===== src/rtl/cpu_pkg.sv =====
// Shared encodings for the 16-bit multi-cycle processor: opcodes, ALU operations,
// operand selects, FSM states and the control word the controller drives.
package cpu_pkg;

  localparam logic [3:0] OP_R    = 4'd0;
  localparam logic [3:0] OP_ADDI = 4'd1;
  localparam logic [3:0] OP_ANDI = 4'd2;
  localparam logic [3:0] OP_ORI  = 4'd3;
  localparam logic [3:0] OP_LW   = 4'd4;
  localparam logic [3:0] OP_SW   = 4'd5;
  localparam logic [3:0] OP_BEQ  = 4'd6;
  localparam logic [3:0] OP_BNE  = 4'd7;
  localparam logic [3:0] OP_BLT  = 4'd8;
  localparam logic [3:0] OP_J    = 4'd9;

  localparam logic [2:0] ALU_ADD = 3'd0;
  localparam logic [2:0] ALU_SUB = 3'd1;
  localparam logic [2:0] ALU_AND = 3'd2;
  localparam logic [2:0] ALU_OR  = 3'd3;
  localparam logic [2:0] ALU_XOR = 3'd4;
  localparam logic [2:0] ALU_SLL = 3'd5;
  localparam logic [2:0] ALU_SRL = 3'd6;
  localparam logic [2:0] ALU_SLT = 3'd7;

  localparam logic [1:0] SRCA_PC  = 2'd0;
  localparam logic [1:0] SRCA_TWO = 2'd1;
  localparam logic [1:0] SRCA_REG = 2'd2;
  localparam logic [1:0] SRCB_REG = 2'd0;
  localparam logic [1:0] SRCB_TWO = 2'd1;
  localparam logic [1:0] SRCB_IMM = 2'd2;

  typedef enum logic [3:0] {
    ST_FETCH     = 4'd0,
    ST_DECODE    = 4'd1,
    ST_EXEC_R    = 4'd2,
    ST_EXEC_I    = 4'd3,
    ST_ALU_WB    = 4'd4,
    ST_MEM_ADDR  = 4'd5,
    ST_MEM_READ  = 4'd6,
    ST_MEM_WB    = 4'd7,
    ST_MEM_WRITE = 4'd8,
    ST_BRANCH    = 4'd9,
    ST_JUMP      = 4'd10,
    ST_HALT      = 4'd11
  } state_e;

  typedef enum logic [2:0] {
    CL_R     = 3'd0,
    CL_IMM   = 3'd1,
    CL_LOAD  = 3'd2,
    CL_STORE = 3'd3,
    CL_BR    = 3'd4,
    CL_JUMP  = 3'd5,
    CL_ILL   = 3'd6
  } op_class_e;

  typedef struct packed {
    logic [2:0] alu_op;
    logic [1:0] alu_src_a;
    logic [1:0] alu_src_b;
    logic       pc_src;
    logic       pc_write;
    logic       ir_write;
    logic       i_or_d;
    logic       mem_read;
    logic       mem_write;
    logic       reg_write;
    logic       mem_to_reg;
    logic       reg_dst_rt;
    logic       halted;
  } ctrl_t;

  // Opcodes wider than the defined space collapse onto an unused (illegal) code.
  function automatic logic [3:0] norm_op(input logic [31:0] op_wide);
    logic [3:0] op4;
    if (op_wide < 32'd16) begin
      op4 = op_wide[3:0];
    end else begin
      op4 = 4'hF;
    end
    return op4;
  endfunction

  function automatic op_class_e op_class(input logic [3:0] op);
    op_class_e cls;
    case (op)
      OP_R:                   cls = CL_R;
      OP_ADDI, OP_ANDI, OP_ORI: cls = CL_IMM;
      OP_LW:                  cls = CL_LOAD;
      OP_SW:                  cls = CL_STORE;
      OP_BEQ, OP_BNE, OP_BLT: cls = CL_BR;
      OP_J:                   cls = CL_JUMP;
      default:                cls = CL_ILL;
    endcase
    return cls;
  endfunction

endpackage


===== src/rtl/control_decode.sv =====
// Combinational map from controller state, instruction fields and ALU flags to
// the datapath control word.
module control_decode
  import cpu_pkg::*;
#(
  parameter int OPCODE_W = 4,
  parameter int FUNCT_W  = 3
) (
  input  state_e              state,
  input  logic [OPCODE_W-1:0] opcode,
  input  logic [FUNCT_W-1:0]  funct,
  input  logic                alu_zero,
  input  logic                alu_negative,
  input  logic                mem_ready,
  output ctrl_t               ctrl
);

  logic [3:0] op_s;
  logic       taken_s;

  assign op_s = norm_op(32'(opcode));

  // Branch condition from the flags of the compare performed in BRANCH.
  always_comb begin
    case (op_s)
      OP_BEQ:  taken_s = alu_zero;
      OP_BNE:  taken_s = ~alu_zero;
      OP_BLT:  taken_s = alu_negative;
      default: taken_s = 1'b0;
    endcase
  end

  // Control word per state; everything not listed stays at the all-zero idle word.
  always_comb begin
    ctrl = '0;
    case (state)
      ST_FETCH: begin
        ctrl.mem_read  = 1'b1;
        ctrl.alu_src_a = SRCA_PC;
        ctrl.alu_src_b = SRCB_TWO;
        if (mem_ready) begin
          ctrl.ir_write = 1'b1;
          ctrl.pc_write = 1'b1;
        end else begin
          ctrl.ir_write = 1'b0;
          ctrl.pc_write = 1'b0;
        end
      end
      ST_DECODE: begin
        ctrl.alu_src_a = SRCA_PC;
        ctrl.alu_src_b = SRCB_IMM;
      end
      ST_EXEC_R: begin
        ctrl.alu_src_a = SRCA_REG;
        ctrl.alu_src_b = SRCB_REG;
        ctrl.alu_op    = 3'(funct);
      end
      ST_EXEC_I: begin
        ctrl.alu_src_a = SRCA_REG;
        ctrl.alu_src_b = SRCB_IMM;
        case (op_s)
          OP_ANDI: ctrl.alu_op = ALU_AND;
          OP_ORI:  ctrl.alu_op = ALU_OR;
          default: ctrl.alu_op = ALU_ADD;
        endcase
      end
      ST_ALU_WB: begin
        ctrl.reg_write  = 1'b1;
        ctrl.reg_dst_rt = (op_class(op_s) == CL_IMM);
      end
      ST_MEM_ADDR: begin
        ctrl.alu_src_a = SRCA_REG;
        ctrl.alu_src_b = SRCB_IMM;
      end
      ST_MEM_READ: begin
        ctrl.mem_read = 1'b1;
        ctrl.i_or_d   = 1'b1;
      end
      ST_MEM_WB: begin
        ctrl.reg_write  = 1'b1;
        ctrl.mem_to_reg = 1'b1;
        ctrl.reg_dst_rt = 1'b1;
      end
      ST_MEM_WRITE: begin
        ctrl.mem_write = 1'b1;
        ctrl.i_or_d    = 1'b1;
      end
      ST_BRANCH: begin
        ctrl.alu_src_a = SRCA_REG;
        ctrl.alu_src_b = SRCB_REG;
        ctrl.alu_op    = ALU_SUB;
        ctrl.pc_src    = 1'b1;
        ctrl.pc_write  = taken_s;
      end
      ST_JUMP: begin
        ctrl.pc_src   = 1'b1;
        ctrl.pc_write = 1'b1;
      end
      ST_HALT: begin
        ctrl.halted = 1'b1;
      end
      default: begin
        ctrl = '0;
      end
    endcase
  end

endmodule


===== src/rtl/multicycle_control.sv =====
// Main control FSM of the 16-bit multi-cycle processor: state register and
// next-state logic, with the output decode delegated to control_decode.
module multicycle_control
  import cpu_pkg::*;
#(
  parameter int OPCODE_W     = 4,
  parameter int FUNCT_W      = 3,
  parameter bit ILLEGAL_HALT = 1'b1
) (
  input  logic                clk,
  input  logic                reset,
  input  logic [OPCODE_W-1:0] opcode,
  input  logic [FUNCT_W-1:0]  funct,
  input  logic                alu_zero,
  input  logic                alu_negative,
  input  logic                mem_ready,
  output logic [2:0]          ALUOp,
  output logic [1:0]          ALUSrcA,
  output logic [1:0]          ALUSrcB,
  output logic                PCSrc,
  output logic                pc_write,
  output logic                ir_write,
  output logic                i_or_d,
  output logic                mem_read,
  output logic                mem_write,
  output logic                reg_write,
  output logic                mem_to_reg,
  output logic                reg_dst_rt,
  output logic                halted,
  output logic [3:0]          state_out
);

  state_e    state_q;
  state_e    state_d;
  op_class_e cls_s;
  ctrl_t     dec_s;
  ctrl_t     ctrl_s;

  assign cls_s = op_class(norm_op(32'(opcode)));

  control_decode #(
    .OPCODE_W (OPCODE_W),
    .FUNCT_W  (FUNCT_W)
  ) u_decode (
    .state        (state_q),
    .opcode       (opcode),
    .funct        (funct),
    .alu_zero     (alu_zero),
    .alu_negative (alu_negative),
    .mem_ready    (mem_ready),
    .ctrl         (dec_s)
  );

  // Next-state logic; mem_ready only matters in the three memory-access states.
  always_comb begin
    state_d = state_q;
    case (state_q)
      ST_FETCH: begin
        if (mem_ready) begin
          state_d = ST_DECODE;
        end else begin
          state_d = ST_FETCH;
        end
      end
      ST_DECODE: begin
        case (cls_s)
          CL_R:             state_d = ST_EXEC_R;
          CL_IMM:           state_d = ST_EXEC_I;
          CL_LOAD, CL_STORE: state_d = ST_MEM_ADDR;
          CL_BR:            state_d = ST_BRANCH;
          CL_JUMP:          state_d = ST_JUMP;
          default: begin
            if (ILLEGAL_HALT) begin
              state_d = ST_HALT;
            end else begin
              state_d = ST_FETCH;
            end
          end
        endcase
      end
      ST_EXEC_R, ST_EXEC_I: state_d = ST_ALU_WB;
      ST_MEM_ADDR: begin
        if (cls_s == CL_LOAD) begin
          state_d = ST_MEM_READ;
        end else begin
          state_d = ST_MEM_WRITE;
        end
      end
      ST_MEM_READ: begin
        if (mem_ready) begin
          state_d = ST_MEM_WB;
        end else begin
          state_d = ST_MEM_READ;
        end
      end
      ST_MEM_WRITE: begin
        if (mem_ready) begin
          state_d = ST_FETCH;
        end else begin
          state_d = ST_MEM_WRITE;
        end
      end
      ST_ALU_WB, ST_MEM_WB, ST_BRANCH, ST_JUMP: state_d = ST_FETCH;
      ST_HALT:  state_d = ST_HALT;
      default:  state_d = ST_FETCH;
    endcase
  end

  // State register with synchronous reset.
  always_ff @(posedge clk) begin
    if (reset) begin
      state_q <= ST_FETCH;
    end else begin
      state_q <= state_d;
    end
  end

  // Reset kills every strobe in the same cycle so an abandoned instruction writes nothing.
  always_comb begin
    if (reset) begin
      ctrl_s = '0;
    end else begin
      ctrl_s = dec_s;
    end
  end

  assign ALUOp      = ctrl_s.alu_op;
  assign ALUSrcA    = ctrl_s.alu_src_a;
  assign ALUSrcB    = ctrl_s.alu_src_b;
  assign PCSrc      = ctrl_s.pc_src;
  assign pc_write   = ctrl_s.pc_write;
  assign ir_write   = ctrl_s.ir_write;
  assign i_or_d     = ctrl_s.i_or_d;
  assign mem_read   = ctrl_s.mem_read;
  assign mem_write  = ctrl_s.mem_write;
  assign reg_write  = ctrl_s.reg_write;
  assign mem_to_reg = ctrl_s.mem_to_reg;
  assign reg_dst_rt = ctrl_s.reg_dst_rt;
  assign halted     = ctrl_s.halted;
  assign state_out  = state_q;

endmodule

===== config.mk =====
export PLATFORM = ihp-sg13g2
export DESIGN_NAME = multicycle_control
export DESIGN_NICKNAME = d
export VERILOG_FILES = /design/src/rtl/cpu_pkg.sv /design/src/rtl/control_decode.sv /design/src/rtl/multicycle_control.sv
export SDC_FILE = /design/constraint.sdc
export NUM_CORES = 1
export LEC_CHECK = 0
export BUFFER_PORTS_ARGS = -buffer_cell sg13g2_buf_2
export CORE_AREA = 18 18 81 84
export CTS_CLUSTER_SIZE = 4
export DETAILED_ROUTE_END_ITERATION = 6
export DIE_AREA = 0 0 99 102
export GPL_TIMING_DRIVEN = 1
export SLEW_MARGIN = 20
export SYNTH_ARGS = -nofsm -noshare
export SYNTH_HDL_FRONTEND = slang
export SYNTH_SLANG_ARGS = --single-unit

===== constraint.sdc =====
create_clock -name clk -period 2.66 [get_ports clk]
set_input_delay 0.399 -clock clk [delete_from_list [all_inputs] [get_ports clk]]
set_output_delay 0.399 -clock clk [all_outputs]
set_load 0.005 [all_outputs]

==> results.json, run 1 <==
{
  "ant_nets": 0,
  "yosys.area_share.simple_pct": 48.21,
  "peakVddDrop_uv": 1148,
  "dr.pass1.iters": 4,
  "nWellTaps": 0,
  "grt_max_degree": 9,
  "num_antenna_cells": 0,
  "slowest_delay_ns": 0.26,
  "drive_above_1_share_pct": 27.41,
  "htreeDepth": 1,
  "crit_family": "buffers and inverters",
  "rsz0062_at_grt": "no",
  "p_clk_share_pct": 9.3,
  "core_um2": 4010,
  "tns_ns": 0,
  "synth-seq-cells": 4,
  "synth.mux.area_fraction_pct": 3.268,
  "clk_latency_ns": 0.13,
  "via_count": 779,
  "register_area_um2": 196.0,
  "wl_per_cell_um": 23.39,
  "path_cells": "buf_1 -> buf_1 -> nor2b_1 -> a21oi_1 -> o21ai_1 -> nor2b_1 -> buf_2",
  "place_congestion": 0.4509,
  "skew_ns": 0.001887,
  "syn2layout_area_growth_pct": 29.58,
  "drc_errors": 0,
  "largest_reg_flops": 4,
  "n_fill_cell": 282,
  "fin_crit_sh_pct": 64.47,
  "cp_data_arrival_time_ns": 1.32,
  "multi_input_comb_area_um2": 803.8,
  "synth_comb_area_leader": "simple AND/OR/NAND/NOR gates",
  "fmax_mhz": 583.1,
  "relSlewSlack_pct": 89.77,
  "power_density_nw_per_um2": 272.7,
  "syn_area_um2": 1110,
  "cts_sinks": 4,
  "fin_crit_ns": 1.715,
  "ys_types": 33,
  "crit_buf_inv": 3,
  "critPathMaxFanout": 8,
  "maxSlewViolCount": 0,
  "path_class": "reg -> out",
  "cts_buffers": 3,
  "ys_seq_area_share_pct": 17.65,
  "slowest_stage": "nor2b_1",
  "holdBufCountCts": 0,
  "synth_xor_area_share_pct": 3.922,
  "antenna_found_initial": 0,
  "cts_setup_buffers": 0,
  "grt_pass1_vias": 787,
  "dieArea_um2": 10100,
  "grt_first_pass_wirelength_mm": 5.148,
  "setup_viol": 0,
  "via_per_inst": 5.770,
  "leakagePower_nw": 162.6,
  "p_int_mw": 0.2330,
  "p_seq_share_pct": 30.0,
  "cts_resized": 0,
  "power_frac_comb_pct": 60.7,
  "io_buffers": 31,
  "hold_class": "reg -> reg",
  "start_util_pct": 27.69,
  "cp-start-kind": "flop",
  "drv_fanout": 0,
  "nets": 149,
  "finalCoreUtilization_pct": 35.88,
  "cts_tree": "done",
  "tightest_slew_ns": 0.2565,
  "die_w_um": 99,
  "yosys_warnings": 1,
  "worst_setup_path_end_kind": "output port",
  "worstPathRequired_ns": 2.26,
  "timing.hold.ws_ns": 0.4667,
  "rows": 17,
  "die_h_um": 102,
  "totalWireLength_mm": 3.157,
  "reg2reg_slack_ns": 1.33,
  "switching_power_mw": 0.1592,
  "globalRouteTotalUtil_pct": 4.506,
  "cts_buffer_depth": 2,
  "ioPinCount": 33,
  "clk_pin_slew_ns": 0.03,
  "swShare_pct": 40.57,
  "syn_inst": 95,
  "drt_iter0_drc": 88,
  "syn_area_per_cell_um2": 11.69,
  "grt_overflow": 0,
  "dp.final_hpwl_mm": 2.651,
  "synth_compound_area_share_pct": 16.98,
  "status": "finished, final reports clean",
  "maxCapViolCount": 0,
  "hold_viol": 0,
  "root_buffer": "buf_2"
}
-- metal layers --
metal	part of all wire [%]	vias up	routed length [µm]	GRT usage [%]
Metal4	0.48	0	15	0
Metal5	0	-	0	0
Metal2	57	355	1808	12.46
Metal3	42	6	1333	6.206
Metal1	-	418	-	-
-- worst min-delay path, delay by kind of cell (launching register included) --
| family | cells | cell delay, ns |
|---|---|---|
| DFF | 1 | 0.18 |
| and+or+nand+nor | 1 | 0.08 |
| buffers and inverters | 1 | 0.17 |
-- worst paths after layout --
kind | startpoint | end | depth (start not counted)
setup reg to reg | state_out[1] | state_out[2] | 6
hold reg to reg | state_out[3] | state_out[2] | 2
hold / removal | state_out[3] | state_out[2] | 2
setup / recovery | state_out[1] | ALUSrcA[1] | 7
-- power groups by stage --
stage | Combinational (mW) | Clock, mW | Sequential (mW)
after floorplan | 0.154 | 0 | 0.118
after global placement | 0.234 | 0 | 0.119
after detailed placement | 0.236 | 0 | 0.118
after CTS | 0.237 | 0.0381 | 0.118
after global routing | 0.265 | 0.0428 | 0.119
final | 0.238 | 0.0367 | 0.118
-- cells in the mapped netlist --
cell,count,area share (%)
a21o_1,1,1.1
a21oi_1,9,7.4
a221oi_1,1,1.3
a22oi_1,4,3.9
and2_1,3,2.5
and3_1,1,1.1
and4_1,2,2.6
buf_1,5,3.3
buf_4,1,1.3
buf_8,1,2.1
dfrbpq_1,4,18
inv_1,4,2.0
mux2_1,2,3.3
nand2_1,2,1.3
nand2b_1,7,5.7
nand3_1,2,1.6
nand3b_1,1,1.1
nand4_1,1,0.98
nor2_1,5,3.3
nor2_2,1,0.98
nor2b_1,7,5.7
nor2b_2,1,1.1
nor3_1,10,8.2
nor4_1,6,5.9
nor4_2,1,2.0
o21ai_1,4,3.3
or2_1,2,1.6
or3_1,1,1.1
or4_1,1,1.3
tiehi,1,0.65
tielo,1,0.65
xnor2_1,2,2.6
xor2_1,1,1.3
-- kinds of logic after synthesis --
logic type      Yosys count
compound gates           19
mux                       2
simple gates             54
flops                     4
xor+xnor                  3
buf+inv                  11
other cells               2
-- cells in the final DEF (no fill, tap or decap) --
master | Yosys | routed
buf_2 | 0 | 34
nor3_1 | 10 | 10
buf_1 | 5 | 10
a21oi_1 | 9 | 9
nor2b_1 | 7 | 7
nand2b_1 | 7 | 7
nor4_1 | 6 | 6
nor2_1 | 5 | 5
inv_1 | 4 | 4
a22oi_1 | 4 | 4
o21ai_1 | 4 | 4
dfrbpq_1 | 4 | 4
tiehi | 1 | 4
and2_1 | 3 | 3
mux2_1 | 2 | 2
or2_1 | 2 | 2
nand2_1 | 2 | 2
xnor2_1 | 2 | 2
nand3_1 | 2 | 2
and4_1 | 2 | 2
and3_1 | 1 | 1
nand4_1 | 1 | 1
nor2b_2 | 1 | 1
nor2_2 | 1 | 1
xor2_1 | 1 | 1
a221oi_1 | 1 | 1
or4_1 | 1 | 1
or3_1 | 1 | 1
a21o_1 | 1 | 1
nor4_2 | 1 | 1
nand3b_1 | 1 | 1
tielo | 1 | 1
-- per-stage QoR --
step                      setup WS, ns  instance area (µm²)  power [mW]  cells
after global placement           1.075                 1412      0.3533    132
after floorplan                  1.297                 1132      0.2718     98
after global routing            0.8028                 1439      0.4274    135
final                           0.9450                 1439      0.3924    135
after CTS                       0.9607                 1439      0.3923    135
after detailed placement         1.113                 1412      0.3540    132
-- area by class of cell --
type | instances | share of cell area [%]
Tie cell | 5 | 2.522
Multi-Input combinational cell | 78 | 55.86
Sequential cell | 4 | 13.62
Inverter | 4 | 1.513
Clock buffer | 3 | 1.892
Timing Repair Buffer | 41 | 24.59
(Power assumes the default switching activity.)
==> inputs of run 2 (changes only) <==
==> constraint.sdc (replaced) <==
create_clock -name clk -period 1.5 [get_ports clk]
set_input_delay 0.225 -clock clk [delete_from_list [all_inputs] [get_ports clk]]
set_output_delay 0.225 -clock clk [all_outputs]
set_load 0.005 [all_outputs]
==> results.json, run 2 (synthesis gave the netlist of run 1 again) <==
{
  "status": "finished, final reports clean",
  "globalRouteTotalUtil_pct": 4.495,
  "core_um2": 4010,
  "rows": 17,
  "dp.final_hpwl_mm": 2.691,
  "p_int_mw": 0.4159,
  "swShare_pct": 40.65,
  "htreeDepth": 1,
  "clk_latency_ns": 0.14,
  "ioPinCount": 33,
  "dpl_cell_area_um2": 1413,
  "die_h_um": 102,
  "nets": 149,
  "worstPathRequired_ns": 1.27,
  "io_buffers": 31,
  "p_clk_share_pct": 9.7,
  "fin_area_um2": 1444,
  "relSlewSlack_pct": 89.33,
  "totalWireLength_mm": 3.211,
  "fin_crit_sh_pct": 88.89,
  "setup_viol": 0,
  "via_per_inst": 5.941,
  "rsz0062_at_grt": "no",
  "cts_buffers": 3,
  "drv_fanout": 0,
  "cp_data_arrival_time_ns": 1.11,
  "hold_class": "in -> reg",
  "maxCapViolCount": 0,
  "drt_iter0_drc": 89,
  "tns_ns": 0,
  "root_buffer": "buf_2",
  "holdBufCountCts": 0,
  "start_util_pct": 27.69,
  "switching_power_mw": 0.2850,
  "leakagePower_nw": 164.0,
  "cts_buffer_depth": 2,
  "die_w_um": 99,
  "grt_max_degree": 9,
  "p_seq_share_pct": 31.5,
  "place_congestion": 0.4609,
  "path_class": "reg -> out",
  "timing.hold.ws_ns": 0.4143,
  "ant_nets": 0,
  "clk_pin_slew_ns": 0.03,
  "finalCoreUtilization_pct": 36.02,
  "dr.pass1.iters": 4,
  "wl_per_cell_um": 23.79,
  "hold_viol": 0,
  "grt_first_pass_wirelength_mm": 5.076,
  "cp-start-kind": "flop",
  "antenna_found_initial": 0,
  "drc_errors": 0,
  "cts_tree": "done",
  "worst_setup_path_end_kind": "output port",
  "num_antenna_cells": 0,
  "syn2layout_area_growth_pct": 30.07,
  "fin_crit_ns": 1.333,
  "drive_above_1_share_pct": 28.89,
  "power_frac_comb_pct": 58.8,
  "grt_overflow": 0,
  "peakVddDrop_uv": 2713,
  "dieArea_um2": 10100,
  "final_common_cell": "buf_2",
  "power_density_nw_per_um2": 485.4,
  "skew_ns": 0.002138,
  "nWellTaps": 0,
  "critPathMaxFanout": 8,
  "largest_reg_flops": 4,
  "via_count": 802,
  "maxSlewViolCount": 0,
  "reg2reg_depth": 6,
  "cts_sinks": 4,
  "hold_depth": 4,
  "grt_pass1_vias": 796,
  "tightest_slew_ns": 0.2676,
  "final_cell_mix": "buf_2, nor3_1, a21oi_1, buf_1, nand2b_1",
  "fmax_mhz": 750.0
}
[run 2: final timing paths]
kind,from,endpoint,slack (ns)
worst max-delay path,state_out[2],reg_write,0.17
worst min-delay path,opcode[3],state_out[1],0.41
worst max register to register,state_out[1],state_out[2],0.33
worst min register to register,state_out[1],state_out[0],0.48
[run 2: power by group through the flow]
stage / Clock, mW / Combinational, mW / Sequential [mW]
global route: 0.0779 / 0.459 / 0.226
CTS: 0.0682 / 0.409 / 0.222
global placement: 0 / 0.403 / 0.222
detailed placement: 0 / 0.407 / 0.223
floorplan: 0 / 0.273 / 0.208
finish: 0.0677 / 0.412 / 0.221
[run 2: stage by stage]
step                total power [mW]  cells  worst slack (ns)
detailed placement            0.6300    132            0.2818
floorplan                     0.4819     98            0.4854
finish                        0.7011    135            0.1667
global placement              0.6254    132            0.3433
global route                  0.7635    135           0.05180
CTS                           0.6990    135            0.1226
[run 2: timing repair]
item	in CTS	in global routing
setup endpoints to repair	0	1
hold endpoints to repair	0	0
setup buffers	0	0
gates resized for setup	0	1
[run 2: final cells by class]
| class | instances | area (µm²) |
|---|---|---|
| Fill cell | 280 | 2566 |
| Inverter | 4 | 21.77 |
| Clock buffer | 3 | 27.22 |
| Sequential cell | 4 | 196.0 |
| Tie cell | 5 | 36.29 |
| Timing Repair Buffer | 41 | 355.6 |
| Multi-Input combinational cell | 78 | 807.4 |
[run 2: worst max-delay path, stage by stage, from the launching register on]
cell	delay [ns]
dfrbpq_1	0.26
buf_1	0.19
nor2b_2	0.17
nand2b_1	0.12
nor3_1	0.11
buf_2	0.10
[run 2: routing by layer]
| layer | track usage, % | routed length [µm] |
|---|---|---|
| Metal5 | 0 | 0 |
| Metal4 | 0 | 124 |
| Metal3 | 6.317 | 1289 |
| Metal2 | 12.27 | 1797 |
==> inputs of run 3 (changes only) <==
--- a/config.mk
+++ b/config.mk
@@ -7,6 +7,7 @@
 export LEC_CHECK = 0
 export BUFFER_PORTS_ARGS = -buffer_cell sg13g2_buf_2
 export CORE_AREA = 18 18 81 84
+export CTS_BUF_LIST = sg13g2_buf_8 sg13g2_buf_16
 export CTS_CLUSTER_SIZE = 4
 export DETAILED_ROUTE_END_ITERATION = 6
 export DIE_AREA = 0 0 99 102
==> results.json, run 3 (synthesis gave the netlist of run 1 again) <==
{
  "status": "finished, final reports clean",
  "power_density_nw_per_um2": 551.9,
  "path_class": "reg -> out",
  "largest_reg_flops": 4,
  "final_common_cell": "buf_2",
  "die_h_um": 102,
  "dr.pass1.iters": 4,
  "cts_tree": "done",
  "grt_first_pass_wirelength_mm": 5.126,
  "nWellTaps": 0,
  "pre_cts_ws_ns": 0.2818,
  "via_per_inst": 5.956,
  "cp-start-kind": "flop",
  "totalPowerFinal_mw": 0.8191,
  "fin_crit_ns": 1.363,
  "drc_errors": 0,
  "path_cells": "buf_1 -> nor2b_1 -> nand2b_1 -> nor3_1 -> buf_2",
  "worst_setup_path_end_kind": "output port",
  "cts_setup_buffers": 0,
  "via_count": 804,
  "die_w_um": 99,
  "skew_ns": 0.0005948,
  "dp_cells": 132,
  "tightest_slew_ns": 0.2667,
  "maxSlewViolCount": 0,
  "hold_class": "in -> reg",
  "setup_viol": 0,
  "totalWireLength_mm": 3.243,
  "setup_slack_ns": 0.1369,
  "wl_per_cell_um": 24.02,
  "clk_latency_ns": 0.12,
  "htreeDepth": 1,
  "leakagePower_nw": 163.1,
  "io_buffers": 31,
  "root_buffer": "buf_8",
  "relSlewSlack_pct": 89.37,
  "peakVddDrop_uv": 3941,
  "nets": 149,
  "finalCoreUtilization_pct": 37.01,
  "dieArea_um2": 10100,
  "cp_data_arrival_time_ns": 1.14,
  "rows": 17,
  "grt_overflow": 0,
  "final_cell_mix": "buf_2, nor3_1, a21oi_1, buf_1",
  "rsz0062_at_grt": "no",
  "holdBufCountCts": 0,
  "start_util_pct": 27.69,
  "grt_pass1_vias": 792,
  "globalRouteTotalUtil_pct": 4.547,
  "worstPathRequired_ns": 1.27,
  "drive_above_1_share_pct": 28.15,
  "final_cells": 135,
  "hold_viol": 0,
  "cts_buffers": 3,
  "grt_max_degree": 9,
  "tns_ns": 0,
  "ant_nets": 0,
  "core_um2": 4010,
  "cts_sinks": 4,
  "slowest_delay_ns": 0.27,
  "place_congestion": 0.4609,
  "ioPinCount": 33,
  "fin_crit_sh_pct": 90.88,
  "cts_resized": 0,
  "drv_fanout": 0,
  "dp.final_hpwl_mm": 2.691,
  "drt_iter0_drc": 96,
  "syn2layout_area_growth_pct": 33.66,
  "antenna_found_initial": 0,
  "num_antenna_cells": 0,
  "maxCapViolCount": 0,
  "clk_pin_slew_ns": 0.02,
  "cts_buffer_depth": 2,
  "slowest_stage": "dfrbpq_1",
  "critPathMaxFanout": 8,
  "fmax_mhz": 733.6
}
==> run 3: metal layers <==
layer	track usage (%)	wire, µm	vias to the layer above
Metal5	0	0	-
Metal1	-	-	419
Metal4	0	50	0
Metal2	12.41	1867	371
Metal3	6.392	1325	14
==> run 3: power by group <==
| group | internal [mW] | total (mW) | switching, mW |
|---|---|---|---|
| registers | 0.188 | 0.224 | 0.0353 |
| logic | 0.187 | 0.411 | 0.224 |
| clock network | 0.146 | 0.185 | 0.0386 |
| total | 0.521 | 0.819 | 0.298 |
==> run 3: worst paths after layout <==
path | startpoint | to | slack [ns] | depth (start not counted)
max | state_out[2] | reg_write | 0.14 | 5
min | opcode[2] | state_out[0] | 0.44 | 3
max reg2reg | state_out[0] | state_out[2] | 0.32 | 5
min reg2reg | state_out[1] | state_out[0] | 0.47 | 3
==> run 3: final cells by class <==
cell class,instances,area (µm²)
fill,276,2526
inverter,4,21.77
sequential,4,196.0
clock buffer,3,70.76
multi-input combinational,78,803.8
tie,5,36.29
timing repair buffer,41,355.6
==> run 3: stage by stage <==
stage / instance area, µm² / hold WS, ns
floorplan: 1132 / 0.3823
global placement: 1413 / 0.4635
detailed placement: 1413 / 0.4665
CTS: 1484 / 0.4290
global route: 1484 / 0.4652
finish: 1484 / 0.4382
==> run 3: critical path, delay by kind of cell, from the launching register on <==
family | cells | cell delay, ns
buffers and inverters | 2 | 0.30
AND/OR/NAND/NOR | 3 | 0.45
flip-flops | 1 | 0.27
